### config.mk
export PLATFORM = asap7
export DESIGN_NAME = seq_det_multi
export DESIGN_NICKNAME = d
export VERILOG_FILES = /design/src/rtl/seq_det_multi.sv
export SDC_FILE = /design/constraint.sdc
export NUM_CORES = 1
export LEC_CHECK = 0
export BUFFER_PORTS_ARGS = -buffer_cell BUFx2_ASAP7_75t_R
export CORE_MARGIN = 1.2
export CORE_UTILIZATION = 65
export CORNER = WC
export CTS_BUF_LIST = BUFx8_ASAP7_75t_R
export CTS_CLUSTER_DIAMETER = 10
export DETAILED_ROUTE_END_ITERATION = 8
export PLACE_DENSITY = 0.85
export SETUP_SLACK_MARGIN = 50.0
export SKIP_LAST_GASP = 1
export SYNTH_ARGS = -nofsm -noshare
export SYNTH_HDL_FRONTEND = slang
export SYNTH_SLANG_ARGS = --single-unit
### constraint.sdc
# times in ps, capacitances in fF
create_clock -name clk_i -period 1510 [get_ports clk_i]
set_input_delay 75.5 -clock clk_i [delete_from_list [all_inputs] [get_ports clk_i]]
set_output_delay 75.5 -clock clk_i [all_outputs]
set_load 1 [all_outputs]
### src/rtl/seq_det_multi.sv
// Runtime-programmable multi-channel serial pattern detector; hit counters added by SEQ_DET_MULTI_CNT_EN.
// Latency: detected_o pulses one cycle after the edge that accepts the completing bit.
// Backpressure: none; every valid_i bit is consumed, clr_i flushes the stream state.
module seq_det_multi #(
    parameter int MAX_WIDTH = 8,
    parameter int NUM_PAT   = 4,
    parameter int IDX_W     = (NUM_PAT > 1) ? $clog2(NUM_PAT) : 1,
    parameter int CNT_WIDTH = 8
) (
    input  logic                         clk_i,
    input  logic                         rst_ni,
    input  logic                         valid_i,
    input  logic                         data_i,
    input  logic                         clr_i,
    input  logic                         cfg_we_i,
    input  logic [IDX_W-1:0]             cfg_idx_i,
    input  logic                         cfg_en_i,
    input  logic                         cfg_ovl_i,
    input  logic [$clog2(MAX_WIDTH):0]   cfg_len_i,
    input  logic [MAX_WIDTH-1:0]         cfg_pattern_i,
    input  logic [MAX_WIDTH-1:0]         cfg_mask_i,
`ifdef SEQ_DET_MULTI_CNT_EN
    output logic [NUM_PAT*CNT_WIDTH-1:0] cnt_o,
`endif
    output logic [NUM_PAT-1:0]           detected_o
);

    localparam int LEN_W = $clog2(MAX_WIDTH) + 1;

    if (MAX_WIDTH < 2) begin : g_chk_mw
        $error("MAX_WIDTH must be at least 2");
    end
    if (NUM_PAT < 1) begin : g_chk_np
        $error("NUM_PAT must be at least 1");
    end
    if (CNT_WIDTH < 1) begin : g_chk_cw
        $error("CNT_WIDTH must be at least 1");
    end

    // The oldest history bit is never needed again, so only MAX_WIDTH-1 bits are stored.
    logic [MAX_WIDTH-2:0] hist_q;
    logic [LEN_W-1:0]     fill_q;
    logic [MAX_WIDTH-1:0] hist_next;
    logic [LEN_W-1:0]     fill_next;
    logic                 accept;
    logic [LEN_W-1:0]     cfg_len_clamped;
    logic [NUM_PAT-1:0]   hit;

    assign accept    = valid_i && !clr_i;
    assign hist_next = {hist_q, data_i};
    assign fill_next = (fill_q == LEN_W'(MAX_WIDTH)) ? fill_q : fill_q + LEN_W'(1);
    assign cfg_len_clamped = ((cfg_len_i == '0) || (cfg_len_i > LEN_W'(MAX_WIDTH)))
                             ? LEN_W'(MAX_WIDTH) : cfg_len_i;

    always_ff @(posedge clk_i or negedge rst_ni) begin
        if (!rst_ni) begin
            hist_q <= '0;
            fill_q <= '0;
        end else if (clr_i) begin
            hist_q <= '0;
            fill_q <= '0;
        end else if (valid_i) begin
            hist_q <= hist_next[MAX_WIDTH-2:0];
            fill_q <= fill_next;
        end
    end

    for (genvar k = 0; k < NUM_PAT; k++) begin : g_ch
        logic                 en_q;
        logic                 ovl_q;
        logic [LEN_W-1:0]     len_q;
        logic [LEN_W-1:0]     blk_q;
        logic [MAX_WIDTH-1:0] pat_q;
        logic [MAX_WIDTH-1:0] msk_q;
        logic [MAX_WIDTH-1:0] len_mask;
        logic                 match;
        logic                 wr;

        assign wr       = cfg_we_i && (cfg_idx_i == IDX_W'(k));
        assign len_mask = {MAX_WIDTH{1'b1}} >> (LEN_W'(MAX_WIDTH) - len_q);
        assign match    = en_q && (fill_next >= len_q) &&
                          (((hist_next ^ pat_q) & msk_q & len_mask) == '0);
        assign hit[k]   = accept && match && (ovl_q || (blk_q == '0));

        always_ff @(posedge clk_i or negedge rst_ni) begin
            if (!rst_ni) begin
                en_q  <= 1'b0;
                ovl_q <= 1'b1;
                len_q <= LEN_W'(MAX_WIDTH);
                pat_q <= '0;
                msk_q <= '1;
            end else if (wr) begin
                en_q  <= cfg_en_i;
                ovl_q <= cfg_ovl_i;
                len_q <= cfg_len_clamped;
                pat_q <= cfg_pattern_i;
                msk_q <= cfg_mask_i;
            end
        end

        // Non-overlap blocking: after a hit, the next len-1 accepted bits cannot complete a match.
        always_ff @(posedge clk_i or negedge rst_ni) begin
            if (!rst_ni) begin
                blk_q <= '0;
            end else if (clr_i || wr) begin
                blk_q <= '0;
            end else if (accept) begin
                if (hit[k] && !ovl_q) begin
                    blk_q <= len_q - LEN_W'(1);
                end else if (blk_q != '0) begin
                    blk_q <= blk_q - LEN_W'(1);
                end
            end
        end

`ifdef SEQ_DET_MULTI_CNT_EN
        logic [CNT_WIDTH-1:0] cnt_q;

        always_ff @(posedge clk_i or negedge rst_ni) begin
            if (!rst_ni) begin
                cnt_q <= '0;
            end else if (clr_i || wr) begin
                cnt_q <= '0;
            end else if (hit[k] && (cnt_q != '1)) begin
                cnt_q <= cnt_q + CNT_WIDTH'(1);
            end
        end

        assign cnt_o[k*CNT_WIDTH +: CNT_WIDTH] = cnt_q;
`endif
    end

    always_ff @(posedge clk_i or negedge rst_ni) begin
        if (!rst_ni) begin
            detected_o <= '0;
        end else begin
            detected_o <= hit;
        end
    end

endmodule
==> metrics.txt, run 1 <==
# TYPE chip_impl_metric gauge
chip_impl_info{name="outcome",value="finished, final reports clean"} 1
chip_impl_metric{name="synth_top_area_frac",unit=""} 0.427
chip_impl_metric{name="ir_drop",unit="V"} 0.000786
chip_impl_metric{name="vias",unit=""} 7468
chip_impl_metric{name="holdBufCountCts",unit=""} 0
chip_impl_metric{name="portion_of_the_clock_cycle_consumed_by_the_worst_path_in_the_final_layout",unit=""} 0.434
chip_impl_metric{name="route.detailed.wl_per_inst",unit="microns"} 2.25
chip_impl_metric{name="final.setup_skew",unit="ps"} 6.26
chip_impl_metric{name="fin_worst_hold_slack",unit="ps"} 3.85
chip_impl_metric{name="synth.cell_area",unit="sq um"} 106
chip_impl_metric{name="worst_ep_arrival_time",unit="ps"} 735
chip_impl_metric{name="tightest_pin_transition",unit="ps"} 267
chip_impl_metric{name="drt_wl_total",unit="microns"} 2200
chip_impl_metric{name="via_count_of_the_first_global_routing_pass",unit=""} 6687
chip_impl_metric{name="timing.reg2reg.worst_path_depth",unit=""} 8
chip_impl_metric{name="pin_count_of_the_biggest_net_entering_global_routing",unit=""} 72
chip_impl_metric{name="p_per_area",unit="nW/um^2"} 2170
chip_impl_metric{name="grtUsagem4",unit=""} 0.0325
chip_impl_info{name="synthTopCellsByCount",value="DFFASRHQNx1_ASAP7_75t_R (119), AO21x1_ASAP7_75t_R (116), NOR2x1_ASAP7_75t_R (78), INVx1_ASAP7_75t_R (65), BUFx2_ASAP7_75t_R (56)"} 1
chip_impl_metric{name="use_m3",unit=""} 0.253
chip_impl_metric{name="postCtsSetupBuffers",unit=""} 0
chip_impl_metric{name="core_area",unit="sq um"} 158
chip_impl_metric{name="die_y",unit="microns"} 15.2
chip_impl_metric{name="syn_to_final_growth",unit="%"} 9.64
chip_impl_metric{name="place.detailed.hpwl",unit="microns"} 1590
chip_impl_info{name="path_class",value="register to register"} 1
chip_impl_metric{name="totalNegativeSetupSlack",unit="ps"} 0
chip_impl_info{name="yosysMostFrequentCell",value="DFFASRHQNx1_ASAP7_75t_R"} 1
chip_impl_info{name="cp-start-kind",value="register"} 1
chip_impl_metric{name="design.die.area",unit="sq um"} 230
chip_impl_metric{name="fmaxAchievable",unit="GHz"} 1.53
chip_impl_metric{name="clockBufferDepth",unit=""} 2
chip_impl_info{name="worst_r2r_startpoint",value="fill_q[0]"} 1
chip_impl_info{name="ys_dominant_reg_cell",value="DFFASRHQNx1_ASAP7_75t_R"} 1
chip_impl_metric{name="antenna_cells_inserted",unit=""} 0
chip_impl_metric{name="row_count",unit=""} 46
chip_impl_info{name="biggest_area_contributors_in_the_synthesized_netlist",value="DFFASRHQNx1_ASAP7_75t_R (43%), AO21x1_ASAP7_75t_R (9.6%), NOR2x1_ASAP7_75t_R (6.5%), XNOR2x2_ASAP7_75t_R (4.1%), BUFx2_ASAP7_75t_R (3.9%)"} 1
chip_impl_metric{name="remaining_overflow_grt",unit=""} 0
chip_impl_metric{name="cts_htree_levels",unit=""} 4
chip_impl_metric{name="netlist_instances",unit=""} 755
chip_impl_info{name="gr-max-usage-layer",value="M2"} 1
chip_impl_metric{name="cts_repair_resizes",unit=""} 0
chip_impl_metric{name="clkSinkCount",unit=""} 119
chip_impl_metric{name="ys_ff_latch",unit=""} 119
chip_impl_metric{name="finalMaxSlewViolations",unit=""} 0
chip_impl_info{name="ctsRootBufferMaster",value="BUFx8_ASAP7_75t_R"} 1
chip_impl_metric{name="drt.antenna.violating_nets",unit=""} 0
chip_impl_metric{name="clkTransAtPathRegs",unit="ps"} 22
chip_impl_info{name="cts_tree",value="built"} 1
chip_impl_metric{name="critPathRequiredTime",unit="ps"} 1590
chip_impl_metric{name="post_layout_cell_count",unit=""} 974
chip_impl_metric{name="yosys_warnings",unit=""} 1
chip_impl_metric{name="layout.nets",unit=""} 899
chip_impl_metric{name="preCtsSetupSlack",unit="ps"} 867
chip_impl_metric{name="yosysUniqueCellTypes",unit=""} 41
chip_impl_metric{name="setup-violations-final",unit=""} 0
chip_impl_metric{name="setup_slack",unit="ps"} 855
chip_impl_metric{name="wire_length_of_the_first_global_routing_pass",unit="microns"} 3470
chip_impl_metric{name="drt_first_iter_violations",unit=""} 249
chip_impl_info{name="min_path_type",value="primary input to asynchronous set/reset pin"} 1
chip_impl_metric{name="cts-buffers-inserted",unit=""} 17
chip_impl_info{name="grt_setup_unrepaired",value="no"} 1
chip_impl_metric{name="starting_density_of_the_core",unit=""} 0.671
chip_impl_metric{name="finalPower",unit="uW"} 251
chip_impl_metric{name="slew_headroom",unit=""} 0.166
chip_impl_metric{name="place.gp.congestion",unit=""} 0.603
chip_impl_metric{name="report.final.hold_viol_count",unit=""} 0
chip_impl_info{name="nature_of_the_critical_path_endpoint",value="register"} 1
chip_impl_metric{name="power.static_leakage",unit="nW"} 1060
chip_impl_metric{name="post_route_minimum_period",unit="ps"} 655
chip_impl_metric{name="grt_util_all_layers",unit=""} 0.119
chip_impl_metric{name="worstSkewPairLatency",unit="ps"} 91
chip_impl_metric{name="post-route-drc-count",unit=""} 0
chip_impl_metric{name="setup.reg_to_reg.worst_slack",unit="ps"} 855
chip_impl_metric{name="max_cap_violations",unit=""} 0
chip_impl_info{name="area_leader_netlist",value="DFFASRHQNx1_ASAP7_75t_R"} 1
chip_impl_metric{name="globalRoutem2Util",unit=""} 0.265
chip_impl_metric{name="synth_seq_area_share",unit=""} 0.427
chip_impl_metric{name="design.portCount",unit=""} 34
chip_impl_metric{name="port_buffers",unit=""} 33
chip_impl_metric{name="average_instance_area_after_synthesis",unit="sq um"} 0.140
chip_impl_metric{name="post_route_cells_drive_above_1_share",unit=""} 0.269
chip_impl_metric{name="drt_first_pass_iters",unit=""} 4
chip_impl_metric{name="placed_cells_incl_taps",unit=""} 942
chip_impl_metric{name="via_per_inst",unit=""} 7.67
chip_impl_info{name="worst_r2r_endpoint",value="g_ch[3].blk_q[2]"} 1
chip_impl_metric{name="fp.dieW",unit="microns"} 15.2
chip_impl_metric{name="postSynth.asyncResetShare",unit=""} 1.00
chip_impl_metric{name="crit_path_max_fanout",unit=""} 15
## registers in the layout, summed over array words and instances, names as in the netlist
name and cells:
detected_o 4, fill_q 4, g_ch.blk_q 16, g_ch.en_q 4, g_ch.len_q 16, g_ch.msk_q 32
g_ch.ovl_q 4, g_ch.pat_q 32, hist_q 7
## worst max-delay path, stage by stage (launching register included)
cell                     delay [ps]
DFFASRHQNx1_ASAP7_75t_R         162
OR3x1_ASAP7_75t_R               107
XOR2x2_ASAP7_75t_R               69
MAJx2_ASAP7_75t_R                49
OA211x2_ASAP7_75t_R              55
OA211x2_ASAP7_75t_R              73
OA21x2_ASAP7_75t_R               49
AND2x2_ASAP7_75t_R               33
AO32x1_ASAP7_75t_R               45
## final cells by class
type | count | area (sq um)
clock buffers | 19 | 3.32
clock inverters | 13 | 0.991
fillers | 785 | 41.7
inverters | 65 | 2.84
multi-input cells | 508 | 52.8
flip-flops and latches | 119 | 45.1
well taps | 92 | 2.68
tie cells | 119 | 5.21
repair buffers | 39 | 2.96
## per-layer routing
layer  routed length, microns  part of all wire  vias up
M4                        275              0.13       63
M7                          0                 0        -
M3                       1160              0.53      647
M6                          0                 0        0
M2                        698              0.32     4090
M1                          -                 -     2666
M5                         59             0.027        2
## cell usage in the layout (no fill, tap or decap), types with 7 or more instances in the layout
master,instances
BUFx8_ASAP7_75t_R,19
AND4x1_ASAP7_75t_R,7
AND3x1_ASAP7_75t_R,24
AO21x1_ASAP7_75t_R,116
XNOR2x2_ASAP7_75t_R,27
OAI21x1_ASAP7_75t_R,8
BUFx2_ASAP7_75t_R,35
OA211x2_ASAP7_75t_R,32
AO221x1_ASAP7_75t_R,8
OA21x2_ASAP7_75t_R,26
TIEHIx1_ASAP7_75t_R,119
NOR2x1_ASAP7_75t_R,78
AOI21x1_ASAP7_75t_R,9
XOR2x2_ASAP7_75t_R,18
OR3x1_ASAP7_75t_R,21
NAND2x1_ASAP7_75t_R,40
AND2x2_ASAP7_75t_R,35
OR2x2_ASAP7_75t_R,14
DFFASRHQNx1_ASAP7_75t_R,119
INVx1_ASAP7_75t_R,67
## how the worst max path moves through the flow
stage                                  end  slack, ps  depth (start not counted)  startpoint
after detailed placement  g_ch[3].blk_q[2]        867                          8   fill_q[0]
after CTS                 g_ch[3].blk_q[2]        863                          8   fill_q[0]
after floorplan           g_ch[1].blk_q[1]        920                         12   fill_q[1]
after global placement    g_ch[3].blk_q[2]        878                          8   fill_q[1]
final                     g_ch[3].blk_q[2]        855                          8   fill_q[0]
after global routing      g_ch[3].blk_q[2]        846                          8   fill_q[1]
## kinds of logic (layout without fill, tap and decap cells)
| logic type | after synthesis | after routing | synth area share |
|---|---|---|---|
| buffers and inverters | 127 | 136 | 0.0735 |
| and+or+nand+nor | 232 | 232 | 0.197 |
| adders and majority gates | 2 | 2 | 0.00248 |
| xor gates and xnor gates | 45 | 45 | 0.0683 |
| AOI/OAI and AO/OA | 229 | 229 | 0.232 |
| DFF | 119 | 119 | 0.427 |
| other | 1 | 119 | 0.000414 |
## power by group
part	internal [mW]	switching [mW]	total, mW
Combinational	0.0505	0.0436	0.0947
Sequential	0.0741	0.0156	0.0899
Clock	0.0359	0.0304	0.0664
Total	0.160	0.0895	0.251
## per-stage QoR
stage                     utilization  instance area (sq um)
final                           0.736                    116
after global routing            0.736                    116
after CTS                       0.736                    116
after detailed placement        0.708                    112
after global placement          0.708                    112
after floorplan                     -                    111
Power figures use the tool's default switching activity.
==> run 2, diff against run 1 <==
--- a/config.mk
+++ b/config.mk
@@ -7,12 +7,12 @@
 export LEC_CHECK = 0
 export BUFFER_PORTS_ARGS = -buffer_cell BUFx2_ASAP7_75t_R
 export CORE_MARGIN = 1.2
-export CORE_UTILIZATION = 65
+export CORE_UTILIZATION = 57
 export CORNER = WC
 export CTS_BUF_LIST = BUFx8_ASAP7_75t_R
 export CTS_CLUSTER_DIAMETER = 10
 export DETAILED_ROUTE_END_ITERATION = 8
-export PLACE_DENSITY = 0.85
+export PLACE_DENSITY = 0.8
 export SETUP_SLACK_MARGIN = 50.0
 export SKIP_LAST_GASP = 1
 export SYNTH_ARGS = -nofsm -noshare
==> constraint.sdc (replaced) <==
# times in ps, capacitances in fF
create_clock -name clk_i -period 530 [get_ports clk_i]
set_input_delay 26.5 -clock clk_i [delete_from_list [all_inputs] [get_ports clk_i]]
set_output_delay 26.5 -clock clk_i [all_outputs]
set_load 1 [all_outputs]
==> run 2 against run 1 <==
  * Sequential cell count unchanged
  * The flow now finishes with violations (setup timing)
  * Die area increased by 12%
  * Critical endpoint is now g_ch[1].blk_q[3]
  * Critical path type unchanged
  * Sequential share of layout area decreased by 2.8 points
  * Final cell count increased by 11%
  * Combinational power increased to 3.3 times the previous value
  * Maximum frequency increased by 19%
  * Register-to-register slack got worse by 870 ps
  * Clock power increased to 2.9 times the previous value
  * Worst setup slack got worse by 870 ps
  * Final area increased by 7.8%
  * First-iteration DRC count decreased by 16%
  * Sequential power increased to 2.7 times the previous value
==> metrics.txt, run 2 (synthesis results as in run 1) <==
# TYPE chip_impl_metric gauge
chip_impl_info{name="outcome",value="finished, violations left"} 1
chip_impl_info{name="failing_checks",value="setup timing"} 1
chip_impl_metric{name="crit_path_max_fanout",unit=""} 6
chip_impl_metric{name="antenna_cells_inserted",unit=""} 0
chip_impl_info{name="cp-start-kind",value="register"} 1
chip_impl_metric{name="fmaxAchievable",unit="GHz"} 1.82
chip_impl_metric{name="port_buffers",unit=""} 33
chip_impl_metric{name="report.final.hold_viol_count",unit=""} 0
chip_impl_metric{name="max_cap_violations",unit=""} 0
chip_impl_metric{name="portion_of_the_clock_cycle_consumed_by_the_worst_path_in_the_final_layout",unit=""} 1.03
chip_impl_metric{name="layout.nets",unit=""} 1005
chip_impl_metric{name="drt_wl_total",unit="microns"} 2330
chip_impl_metric{name="grt_util_all_layers",unit=""} 0.112
chip_impl_metric{name="pwr-share-clk",unit=""} 0.258
chip_impl_info{name="min_path_type",value="primary input to register"} 1
chip_impl_metric{name="via_per_inst",unit=""} 7.24
chip_impl_metric{name="fp.dieW",unit="microns"} 16.0
chip_impl_metric{name="post_route_cells_drive_above_1_share",unit=""} 0.356
chip_impl_metric{name="power.share.sequential",unit=""} 0.325
chip_impl_metric{name="timing.reg2reg.worst_path_depth",unit=""} 8
chip_impl_metric{name="remaining_overflow_grt",unit=""} 0
chip_impl_metric{name="cts-buffers-inserted",unit=""} 17
chip_impl_metric{name="slew_headroom",unit=""} 0.459
chip_impl_metric{name="ir_drop",unit="V"} 0.00212
chip_impl_metric{name="placed_cells_incl_taps",unit=""} 1018
chip_impl_metric{name="drt.antenna.violating_nets",unit=""} 0
chip_impl_metric{name="route.detailed.wl_per_inst",unit="microns"} 2.15
chip_impl_metric{name="worst_ep_arrival_time",unit="ps"} 629
chip_impl_metric{name="setup-violations-final",unit=""} 8
chip_impl_info{name="biggestRegsByFlops",value="g_ch.msk_q (32), g_ch.pat_q (32)"} 1
chip_impl_metric{name="clkTransAtPathRegs",unit="ps"} 24
chip_impl_info{name="worst_r2r_startpoint",value="g_ch[1].len_q[0]"} 1
chip_impl_metric{name="vias",unit=""} 7853
chip_impl_metric{name="post-route-drc-count",unit=""} 0
chip_impl_metric{name="clockBufferDepth",unit=""} 2
chip_impl_metric{name="power.switching_fraction",unit=""} 0.361
chip_impl_metric{name="drt_first_pass_iters",unit=""} 4
chip_impl_metric{name="p_per_area",unit="nW/um^2"} 5960
chip_impl_metric{name="drt_first_iter_violations",unit=""} 209
chip_impl_metric{name="internal_power",unit="uW"} 475
chip_impl_info{name="final_cell_mix",value="BUFx2_ASAP7_75t_R (123), DFFASRHQNx1_ASAP7_75t_R (119), TIEHIx1_ASAP7_75t_R (119)"} 1
chip_impl_metric{name="starting_density_of_the_core",unit=""} 0.590
chip_impl_metric{name="worstSkewPairLatency",unit="ps"} 90
chip_impl_metric{name="place.gp.congestion",unit=""} 0.622
chip_impl_metric{name="design.die.area",unit="sq um"} 257
chip_impl_info{name="mostFrequentLayoutCell",value="BUFx2_ASAP7_75t_R"} 1
chip_impl_metric{name="comb_power_share",unit=""} 0.417
chip_impl_metric{name="place.detailed.hpwl",unit="microns"} 1740
chip_impl_info{name="grt_setup_unrepaired",value="yes"} 1
chip_impl_metric{name="syn_to_final_growth",unit="%"} 18.2
chip_impl_metric{name="final.setup_skew",unit="ps"} 6.07
chip_impl_metric{name="critPathRequiredTime",unit="ps"} 611
chip_impl_info{name="cts_tree",value="built"} 1
chip_impl_metric{name="finalMaxSlewViolations",unit=""} 0
chip_impl_metric{name="power.static_leakage",unit="nW"} 1210
chip_impl_metric{name="setup.reg_to_reg.worst_slack",unit="ps"} -18
chip_impl_info{name="worstSetupEndpoint",value="g_ch[1].blk_q[3]"} 1
chip_impl_metric{name="design.portCount",unit=""} 34
chip_impl_info{name="nature_of_the_critical_path_endpoint",value="register"} 1
chip_impl_metric{name="cts_htree_levels",unit=""} 4
chip_impl_metric{name="post_layout_cell_count",unit=""} 1085
chip_impl_metric{name="tightest_pin_transition",unit="ps"} 173
chip_impl_metric{name="via_count_of_the_first_global_routing_pass",unit=""} 7349
chip_impl_metric{name="pin_count_of_the_biggest_net_entering_global_routing",unit=""} 45
chip_impl_info{name="path_class",value="register to register"} 1
chip_impl_metric{name="core_area",unit="sq um"} 179
chip_impl_metric{name="finalPower",unit="uW"} 745
chip_impl_info{name="worst_setup_path_startpoint",value="g_ch[1].len_q[0]"} 1
chip_impl_metric{name="wire_length_of_the_first_global_routing_pass",unit="microns"} 3730
chip_impl_metric{name="post_route_minimum_period",unit="ps"} 548
chip_impl_metric{name="setup_slack",unit="ps"} -18.3
chip_impl_metric{name="row_count",unit=""} 49
chip_impl_metric{name="clkSinkCount",unit=""} 119
chip_impl_metric{name="net_switching_power",unit="uW"} 269
chip_impl_metric{name="die_y",unit="microns"} 16.0
chip_impl_info{name="worst_r2r_endpoint",value="g_ch[1].blk_q[3]"} 1
chip_impl_info{name="ctsRootBufferMaster",value="BUFx8_ASAP7_75t_R"} 1
## run 2: cell types whose count changed in the layout (fill, tap and decap cells not counted), moves of 3 or more
cell,change
BUFx2_ASAP7_75t_R,+88
BUFx3_ASAP7_75t_R,+8
BUFx6f_ASAP7_75t_R,+5
AO21x1_ASAP7_75t_R,-3
BUFx5_ASAP7_75t_R,+4
AO21x2_ASAP7_75t_R,+3
INVx5_ASAP7_75t_R,+4
INVx1_ASAP7_75t_R,-4
## run 2: repair_timing
action / 4_1_cts / 5_1_grt
setup buffers: 3 / 1
endpoints found under the setup margin: 18 / 18
hold buffers: 30 / 2
pin swaps: 15 / 6
gates cloned: 0 / 0
endpoints found under the hold margin: 102 / 2
## run 2: worst min-delay path by stage
stage	from	to	slack [ps]	cells past startpoint
detailed placement	rst_ni	detected_o[3]	55	1
finish	cfg_mask_i[2]	g_ch[1].msk_q[2]	5	3
CTS	data_i	hist_q[0]	0.09	2
floorplan	rst_ni	g_ch[0].len_q[3]	-16	0
global route	cfg_mask_i[5]	g_ch[1].msk_q[5]	0.3	3
global placement	rst_ni	detected_o[3]	56	1
## run 2: layer usage
metal,share of wire,wire [microns],vias to the layer above,global-route usage
M1,-,-,2877,-
M2,0.32,746,4337,0.241
M3,0.54,1260,581,0.247
M4,0.12,279,56,0.0301
M5,0.020,47,2,0.0229
M6,0.00043,1,0,0
M7,0,0,-,0
## run 2: final cells by class
type	count	area, sq um
multi-input cells	508	53.0
clock inverters	13	1.41
tie cells	119	5.21
clock buffers	18	3.15
repair buffers	145	11.4
flip-flops and latches	119	45.1
fillers	878	54.3
well taps	98	2.86
inverters	65	2.87
## run 2: metrics by stage
step | cell area (sq um) | util | setup WS (ps) | hold slack, ps | setup TNS, ps
global route | 125 | 0.697 | -26.9 | 0.280 | -216
CTS | 125 | 0.696 | -13.3 | 0.0853 | -45.6
floorplan | 111 | - | -59.5 | -16.3 | -269
global placement | 117 | 0.655 | -18.7 | 56.0 | -79.0
detailed placement | 117 | 0.655 | -30.0 | 54.7 | -211
finish | 125 | 0.697 | -18.3 | 4.97 | -80.1
## run 2: power by group through the flow
stage	clock network, mW	logic (mW)	registers [mW]
floorplan	0	0.251	0.242
global placement	0	0.292	0.244
detailed placement	0	0.300	0.245
CTS	0.193	0.307	0.242
global route	0.200	0.324	0.244
finish	0.192	0.311	0.242
## run 2: worst max-delay path: stages (launching register included)
cell and delay [ps]:
DFFASRHQNx1_ASAP7_75t_R 117, NAND2x1_ASAP7_75t_R 37, OR4x1_ASAP7_75t_R 61, OA211x2_ASAP7_75t_R 57, OA211x2_ASAP7_75t_R 63, OA211x2_ASAP7_75t_R 66
OA21x2_ASAP7_75t_R 47, OA211x2_ASAP7_75t_R 50, AO211x2_ASAP7_75t_R 38
